[config.mk]
export PLATFORM = asap7
export DESIGN_NAME = mem_port_arbiter
export DESIGN_NICKNAME = d
export VERILOG_FILES = /design/src/rtl/arm_mem_pkg.sv /design/src/rtl/mem_arb_pick.sv /design/src/rtl/mem_port_arbiter.sv
export SDC_FILE = /design/constraint.sdc
export NUM_CORES = 1
export LEC_CHECK = 0
export BUFFER_PORTS_ARGS = -buffer_cell BUFx4_ASAP7_75t_R
export CORE_MARGIN = 2
export CORE_UTILIZATION = 40
export CORNER = WC
export CTS_BUF_LIST = BUFx16f_ASAP7_75t_R
export CTS_CLUSTER_SIZE = 8
export DETAILED_ROUTE_END_ITERATION = 8
export PLACE_DENSITY = 0.78
export SYNTH_ARGS = -nofsm -noshare
export SYNTH_HDL_FRONTEND = slang
export SYNTH_SLANG_ARGS = --single-unit
[constraint.sdc]
# times in ps, capacitances in fF
create_clock -name clk -period 300 [get_ports clk]
set_clock_uncertainty 10 [all_clocks]
set_input_delay 45 -clock clk [delete_from_list [all_inputs] [get_ports clk]]
set_output_delay 45 -clock clk [all_outputs]
set_load 5 [all_outputs]
[src/rtl/arm_mem_pkg.sv]
// Shared types and sizes for the unified-RAM port arbiter of the multicycle ARM32 core.
package arm_mem_pkg;

  localparam int MEM_ADDR_W = 11;
  localparam int MEM_DATA_W = 32;

  typedef enum logic [1:0] {
    ARB_IDLE,
    ARB_ISSUE,
    ARB_RESP
  } arb_state_t;

  typedef enum logic {
    OWN_IF,
    OWN_D
  } arb_owner_t;

  function automatic arb_owner_t other_owner(input arb_owner_t owner);
    return (owner == OWN_IF) ? OWN_D : OWN_IF;
  endfunction

endpackage

[src/rtl/mem_arb_pick.sv]
// Combinational winner selection between fetch and data requests.
// MEMARB_RR_EN selects round-robin on conflict; otherwise data always wins.
module mem_arb_pick
  import arm_mem_pkg::*;
(
  input  logic       if_req_i,
  input  logic       d_req_i,
  input  arb_owner_t last_owner_i,
  output arb_owner_t winner_o,
  output logic       valid_o
);

  always_comb begin
    // NOTE: defaults first so every path assigns every output and no latch is inferred.
    winner_o = OWN_IF;
    valid_o  = if_req_i | d_req_i;
`ifdef MEMARB_RR_EN
    if (if_req_i && d_req_i) begin
      winner_o = other_owner(last_owner_i);
    end else if (d_req_i) begin
      winner_o = OWN_D;
    end
`else
    if (d_req_i) begin
      winner_o = OWN_D;
    end
`endif
  end

`ifndef MEMARB_RR_EN
  logic unused_last_owner;
  assign unused_last_owner = (last_owner_i == OWN_D);
`endif

endmodule

[src/rtl/mem_port_arbiter.sv]
// Shares the single-port unified RAM between instruction fetch and load/store.
// Optional round-robin priority with MEMARB_RR_EN; default is fixed data-over-fetch.
module mem_port_arbiter
  import arm_mem_pkg::*;
#(
  parameter int ADDR_W = MEM_ADDR_W,
  parameter int DATA_W = MEM_DATA_W
) (
  input  logic              clk,
  input  logic              rst_n,
  input  logic              if_req,
  input  logic [ADDR_W-1:0] if_addr,
  output logic              if_gnt,
  output logic              if_rvalid,
  output logic [DATA_W-1:0] if_rdata,
  input  logic              d_req,
  input  logic              d_we,
  input  logic [ADDR_W-1:0] d_addr,
  input  logic [DATA_W-1:0] d_wdata,
  output logic              d_gnt,
  output logic              d_rvalid,
  output logic [DATA_W-1:0] d_rdata,
  output logic [ADDR_W-1:0] ram_addr,
  output logic              ram_w_en,
  output logic [DATA_W-1:0] ram_wdata,
  input  logic [DATA_W-1:0] ram_rdata,
  output logic              busy
);

  arb_state_t        state_q;
  arb_owner_t        owner_q;
  logic [ADDR_W-1:0] ram_addr_q;
  logic [DATA_W-1:0] ram_wdata_q;
  logic              ram_w_en_q;
  logic              if_gnt_q;
  logic              d_gnt_q;
  logic              if_rvalid_q;
  logic              d_rvalid_q;

  arb_owner_t        last_owner;
  arb_owner_t        pick_winner;
  logic              pick_valid;
  logic [ADDR_W-1:0] win_addr_d;
  logic [DATA_W-1:0] win_wdata_d;
  logic              win_we_d;

  mem_arb_pick u_pick (
    .if_req_i     (if_req),
    .d_req_i      (d_req),
    .last_owner_i (last_owner),
    .winner_o     (pick_winner),
    .valid_o      (pick_valid)
  );

  // Fetch is read-only, so it never carries write data.
  assign win_addr_d  = (pick_winner == OWN_D) ? d_addr : if_addr;
  assign win_wdata_d = (pick_winner == OWN_D) ? d_wdata : '0;
  assign win_we_d    = (pick_winner == OWN_D) && d_we;

  always_ff @(posedge clk or negedge rst_n) begin
    if (!rst_n) begin
      state_q     <= ARB_IDLE;
      owner_q     <= OWN_IF;
      ram_addr_q  <= '0;
      ram_wdata_q <= '0;
      ram_w_en_q  <= 1'b0;
      if_gnt_q    <= 1'b0;
      d_gnt_q     <= 1'b0;
      if_rvalid_q <= 1'b0;
      d_rvalid_q  <= 1'b0;
    end else begin
      // NOTE: non-blocking assignments so every register samples pre-edge values.
      if_gnt_q    <= 1'b0;
      d_gnt_q     <= 1'b0;
      if_rvalid_q <= 1'b0;
      d_rvalid_q  <= 1'b0;
      ram_w_en_q  <= 1'b0;
      case (state_q)
        ARB_ISSUE: begin
          // During ISSUE the write enable register holds the latched we.
          if (ram_w_en_q) begin
            state_q <= ARB_IDLE;
          end else begin
            state_q     <= ARB_RESP;
            if_rvalid_q <= (owner_q == OWN_IF);
            d_rvalid_q  <= (owner_q == OWN_D);
          end
        end
        default: begin
          if (pick_valid) begin
            state_q     <= ARB_ISSUE;
            owner_q     <= pick_winner;
            ram_addr_q  <= win_addr_d;
            ram_wdata_q <= win_wdata_d;
            ram_w_en_q  <= win_we_d;
            if_gnt_q    <= (pick_winner == OWN_IF);
            d_gnt_q     <= (pick_winner == OWN_D);
          end else begin
            state_q <= ARB_IDLE;
          end
        end
      endcase
    end
  end

`ifdef MEMARB_RR_EN
  arb_owner_t last_owner_q;
  logic       arb_point;

  assign arb_point = (state_q == ARB_IDLE) || (state_q == ARB_RESP);

  always_ff @(posedge clk or negedge rst_n) begin
    if (!rst_n) begin
      last_owner_q <= OWN_IF;
    end else if (arb_point && pick_valid) begin
      last_owner_q <= pick_winner;
    end
  end

  assign last_owner = last_owner_q;
`else
  assign last_owner = OWN_IF;
`endif

  assign ram_addr  = ram_addr_q;
  assign ram_wdata = ram_wdata_q;
  assign ram_w_en  = ram_w_en_q;
  assign if_gnt    = if_gnt_q;
  assign d_gnt     = d_gnt_q;
  assign if_rvalid = if_rvalid_q;
  assign d_rvalid  = d_rvalid_q;
  assign if_rdata  = ram_rdata;
  assign d_rdata   = ram_rdata;
  assign busy      = (state_q != ARB_IDLE);

endmodule

==> results.md, run 1 <==
- Status: finished with violations
- Failing checks: negative setup slack
- Post-synth cell types: 16
- Syn_area_per_cell: between 0.1 and 0.15 µm²
- Worst-path fanout max: 15
- Startpoint types: flop
- Vias in the first global route: ~2700
- Most frequent cells in the layout: BUFx4 (106), INVx1 (51), DFFASRHQNx1 (51), TIEHIx1 (51), AO32x1 (32)
- Slew Limit Fails: 0
- P per Cell Area: around 18000 mW/mm²
- Grt ovf: 0
- Sequential-to-total area share from yosys stat: between 40% and 50%
- Total number of vias: between 2000 and 3000
- Yosys reg bits: 51
- Skew-Pair Late Insertion Delay: ~56 ps
- Dpl cell area: 46.9 µm²
- TritonCTS Buffers: 5
- Largest stage delay on the critical path: approximately 100 ps
- Worst slew pin tran: 181 ps
- Total clock sinks: 51
- Fin area: 49.9 µm²
- Critical path required time: between 300 and 400 ps
- Clock Path Buffers: 2
- Port bufs: around 110
- Worst-path clk slew: between 15 and 20 ps
- F_max: about 3200 MHz
- Critical path's top delay family: flip-flops
- GR peak layer: M3
- Htree depth: 2
- Final worst setup slack: -14.0 ps
- Final #Nets: 467
- Overall routing resource usage: 5.70%
- M3 Usage GRT: ~11%
- Initial Util: between 40% and 50%
- DRC Markers: 0
- Vias per inst: 6.13
- Share of layout cells above drive strength 1: 46.2%
- Root Driver: BUFx16f
- Syn Inst Count: 303
- Worst Hold Depth: 2
- Synth warn: 1
- Die Height: ~14 µm
- Die X: between 10 and 15 µm
- Arr. time, crit path: about 330 ps
- GR Layer Usage M4: 3.59%
- Area delta synth->final: 26.5%
- RSZ-0062 raised after global routing: true
- Final GP Congestion: 0.541
- Die area: ~190 µm²
- # IOs: 204
- Final setup viols: 43
- CTS tree: built
- Post-DP HPWL: 696 µm
- Maxcap violations: 0
- Reg2reg path depth: 4
- Final Util: between 50% and 60%
- Global-route wire length before repair: 1430 µm
- M2 GRT Util: about a tenth
- Remaining antenna violation count: 0
- VDD IR-drop max: approximately 6.5 mV
- Static leakage: between 500 and 600 nW
- Ant diodes: 0
- 1st-iter DRT viols: 84
- Total Power: between 0.9 and 1 mW
- Post-CTS Hold Buffers: 0
- Setup_tns: -407 ps
- Worst Path Buf+Inv: 2
- Min-delay worst type: input port to flop
- Crit-path cells: BUFx3 > NAND2x2 > BUFx6f > AO32x1
- Pre-antenna DRT Iters: 4
- Final min period: about 310 ps
- Row cnt: 36
- Setup CP Type: flop to flop
- DRT Wirelength: between 900 and 1000 µm
- Commonest non-fill, non-tap cell in the layout: BUFx4
- Routed wire per std cell: between 2 and 2.5 µm
- Core area: around 96 µm²
- CP endpoint kind: flop
- Final hold violation count: 0
- Highest-delay cell along the critical path: DFFASRHQNx1
- Synth Cell Area: approximately 39 µm²
- Largest net degree at the start of global routing: 52
- WP depth: 4
- Period utilization: 105%
- Slew HR: a little over two fifths
## cell type report
class	instances	area, µm²
Fill cell	499	45.6
Sequential cell	51	19.3
Clock inverter	3	0.160
Inverter	53	2.38
Clock buffer	5	1.60
Timing Repair Buffer	125	12.9
Tie cell	51	2.23
Tap cell	72	2.10
Multi-Input combinational cell	89	9.14
## stage by stage
step / hold WS [ps] / setup WS [ps] / std cells
4_1_cts: 14.8 / -13.8 / 448
6_report: 14.7 / -14.0 / 449
3_5_place_dp: 76.0 / -25.3 / 433
2_1_floorplan: 6.75 / -24.4 / 353
5_1_grt: 13.9 / -19.8 / 449
3_3_place_gp: 76.2 / -17.7 / 433
## routing by layer
metal / routed length, µm / vias up
M1: - / 969
M2: 280 / 1408
M5: 92 / 24
M4: 126 / 148
M6: 3 / 0
M7: 0 / -
M3: 414 / 203
## state kept, by name, summed over array words and instances (netlist names)
name and count:
owner_q 1, ram_addr 11, d_gnt 1, if_gnt 1, ram_wdata 32, ram_w_en 1, state_q 2, d_rvalid 1
if_rvalid 1
## power breakdown
group / leakage [nW] / internal, mW / total, mW / switching, mW
clock: 37.1 / 0.0918 / 0.147 / 0.0557
sequential: 117 / 0.255 / 0.277 / 0.0217
combinational: 361 / 0.227 / 0.498 / 0.270
total: 515 / 0.574 / 0.922 / 0.348
## cells in the mapped netlist, drive strengths merged
| master | instances | share of area [%] |
|---|---|---|
| AO32 | 32 | 9.5 |
| AND3 | 3 | 0.67 |
| NAND2 | 2 | 0.44 |
| AND2 | 14 | 3.1 |
| OA21 | 11 | 2.8 |
| BUF | 111 | 23 |
| DFFASRHQN | 51 | 49 |
| AO21 | 13 | 2.9 |
| INV | 53 | 5.9 |
| AO22 | 1 | 0.37 |
| TIEHI | 1 | 0.11 |
| OR2 | 11 | 2.4 |
## path summary, 6_finish.rpt
check	from	end	slack, ps
max	state_q[1]$_DFF_PN0_	ram_wdata[28]$_DFFE_PN0P_	-14
min	d_we	ram_w_en$_DFF_PN0_	15
max reg2reg	state_q[1]$_DFF_PN0_	ram_wdata[28]$_DFFE_PN0P_	-14
min reg2reg	ram_wdata[21]$_DFFE_PN0P_	ram_wdata[21]$_DFFE_PN0P_	90
max in group asynchronous	rst_n	ram_wdata[1]$_DFFE_PN0P_	218
min in group asynchronous	rst_n	ram_wdata[28]$_DFFE_PN0P_	18
## cells by family after synthesis
kind of cell	synth area share (%)
flops	49.0
buf+inv	28.7
compound gates	15.6
other cells	0.111
simple gates	6.65
## repair_timing
action,CTS,global route
setup endpoints to repair,47,46
pin swaps,5,11
setup buffers,1,0
cloned,6,1
gates resized for setup,15,5
hold endpoints to repair,0,0
(Power assumes the default switching activity.)
==> run 2: changes to the inputs <==
--- a/config.mk
+++ b/config.mk
@@ -13,6 +13,7 @@
 export CTS_CLUSTER_SIZE = 8
 export DETAILED_ROUTE_END_ITERATION = 8
 export PLACE_DENSITY = 0.78
+export RECOVER_POWER = 100
 export SYNTH_ARGS = -nofsm -noshare
 export SYNTH_HDL_FRONTEND = slang
 export SYNTH_SLANG_ARGS = --single-unit
==> run 2 against run 1 <==
  * The flow finishes with violations (max-slew violations, negative setup slack)
  * Total power hardly changed
  * Cell count is the same
  * Combinational power hardly changed
  * Design area about the same
  * Via count is the same
  * Critical path depth stayed put
  * Worst hold slack did not move
  * Sequential share of layout area about the same
  * Critical path type unchanged
==> results.md, run 2 (synthesis results as in run 1) <==
- Flop pwr share: 30.1%
- Share of layout cells above drive strength 1: 46.2%
- Final hold violation count: 0
- Die area: 194 µm²
- Total clock sinks: 51
- Worst slew pin tran: 336 ps
- Crit-path cells: BUFx3 > NAND2x2 > BUFx6f > AO32x1
- Most frequent cells in the layout: BUFx4 (105), INVx1 (51), DFFASRHQNx1 (51), TIEHIx1 (51), AO32x1 (32)
- Worst Hold Depth: 2
- Vias in the first global route: ~2700
- TritonCTS Buffers: 5
- Initial Util: 41.3%
- F_max: around 3200 MHz
- Max reg flops: 32
- Final min period: 314 ps
- Vias per inst: roughly 6.1
- Arr. time, crit path: around 330 ps
- RSZ-0062 raised after global routing: true
- Period utilization: 105%
- Int Pwr: 0.574 mW
- Htree depth: 2
- Non-Filler Instances: roughly 450
- Reg2reg path depth: 4
- Worst Path Buf+Inv: 2
- Sw Ratio: 37.7%
- Largest stage delay on the critical path: between 100 and 150 ps
- Largest net degree at the start of global routing: 52
- DRT Wirelength: 918 µm
- FF-to-FF Start: state_q[1]$_DFF_PN0_
- Placed insts: around 430
- Remaining antenna violation count: 0
- Critical path required time: roughly 310 ps
- Highest-delay cell along the critical path: DFFASRHQNx1
- Final GP Congestion: between 0.5 and 0.6
- # IOs: 204
- Total number of vias: roughly 2800
- Pre-antenna DRT Iters: 4
- Die X: between 10 and 15 µm
- Overall routing resource usage: between 5 and 6%
- Min-delay src: d_we
- Final #Nets: around 470
- Area delta synth->final: 26.4%
- Commonest non-fill, non-tap cell in the layout: BUFx4
- Total Power: between 0.9 and 1 mW
- Grt ovf: 0
- Die Height: ~14 µm
- VDD IR-drop max: roughly 6.5 mV
- Maxcap violations: 0
- P per Cell Area: 18500 mW/mm²
- Status: finished with violations
- Final worst setup slack: -14.0 ps
- Min Hold Slack: roughly 15 ps
- 1st-iter DRT viols: 84
- Slew HR: -5.12%
- Root Driver: BUFx16f
- Clock Path Buffers: 2
- Port bufs: 107
- Worst hold endpoint: ram_w_en$_DFF_PN0_
- Startpoint types: flop
- Setup CP Type: flop to flop
- R2r setup slk: -14 ps
- Row cnt: 36
- Final Util: a little over half
- Min-delay worst type: input port to flop
- DRC Markers: 0
- Ant diodes: 0
- Critical path's top delay family: flip-flops
- CTS tree: built
- Slew Limit Fails: between 50 and 60
- Comb pwr share: a little over half
- Skew-Pair Late Insertion Delay: around 56 ps
- Setup_tns: -407 ps
- Routed wire per std cell: between 2 and 2.5 µm
- Worst-path fanout max: 15
- Global-route wire length before repair: 1430 µm
- Core area: about 96 µm²
- Reg2reg end: ram_wdata[28]$_DFFE_PN0P_
- Switching power: roughly 0.35 mW
- Final setup viols: 43
- Worst-path clk slew: between 15 and 20 ps
- Failing checks: max-slew violations, negative setup slack
- Post-DP HPWL: a little under 700 µm
- Static leakage: 514 nW
- CP endpoint kind: flop
- Clock Power Share: 16.0%
-- run 2: cell types whose count changed in the layout (fill, tap and decap cells not counted) --
cell / change
BUFx4: -1
BUFx2: +1
-- run 2: final cells by class --
type,instances,area [µm²]
multi-input combinational,89,9.14
tap,72,2.10
fill,500,45.7
sequential,51,19.3
clock inverter,3,0.160
timing repair buffer,125,12.9
clock buffer,5,1.60
tie,51,2.23
inverter,53,2.38
-- run 2: routing by layer --
| layer | global-route usage, % | up-vias | routed length (µm) |
|---|---|---|---|
| M1 | - | 969 | - |
| M2 | 10.1 | 1408 | 280 |
| M3 | 11.1 | 203 | 414 |
| M4 | 3.59 | 148 | 126 |
| M5 | 3.18 | 24 | 92 |
| M6 | 0.282 | 0 | 3 |
| M7 | 0 | - | 0 |
-- run 2: timing repair --
item	CTS	global route
gates cloned	6	1
setup endpoints to repair	47	46
endpoints found under the hold margin	0	0
setup buffers	1	0
pin swaps	5	11
hold buffers	0	0
gates resized for setup	15	5
-- run 2: power by group through the flow --
| stage | sequential (mW) | combinational (mW) | clock, mW |
|---|---|---|---|
| 6_report | 0.277 | 0.498 | 0.147 |
| 5_1_grt | 0.281 | 0.523 | 0.154 |
| 4_1_cts | 0.278 | 0.500 | 0.150 |
| 3_5_place_dp | 0.280 | 0.472 | 0 |
| 3_3_place_gp | 0.279 | 0.468 | 0 |
| 2_1_floorplan | 0.278 | 0.395 | 0 |
-- run 2: worst max path at each step --
stage / end / depth (start not counted) / startpoint
after CTS: busy / 3 / state_q[1]$_DFF_PN0_
after global placement: ram_wdata[25]$_DFFE_PN0P_ / 4 / state_q[0]$_DFF_PN0_
after detailed placement: ram_wdata[0]$_DFFE_PN0P_ / 4 / state_q[0]$_DFF_PN0_
final: ram_wdata[28]$_DFFE_PN0P_ / 4 / state_q[1]$_DFF_PN0_
after floorplan: ram_wdata[20]$_DFFE_PN0P_ / 5 / state_q[0]$_DFF_PN0_
after global routing: ram_wdata[28]$_DFFE_PN0P_ / 4 / state_q[1]$_DFF_PN0_
-- run 2: per-stage QoR --
step	area (µm²)	worst slack (ps)
after global routing	49.9	-19.8
final	49.9	-14.0
after detailed placement	46.9	-25.3
after global placement	46.9	-17.7
after CTS	49.7	-13.8
after floorplan	41.7	-24.4
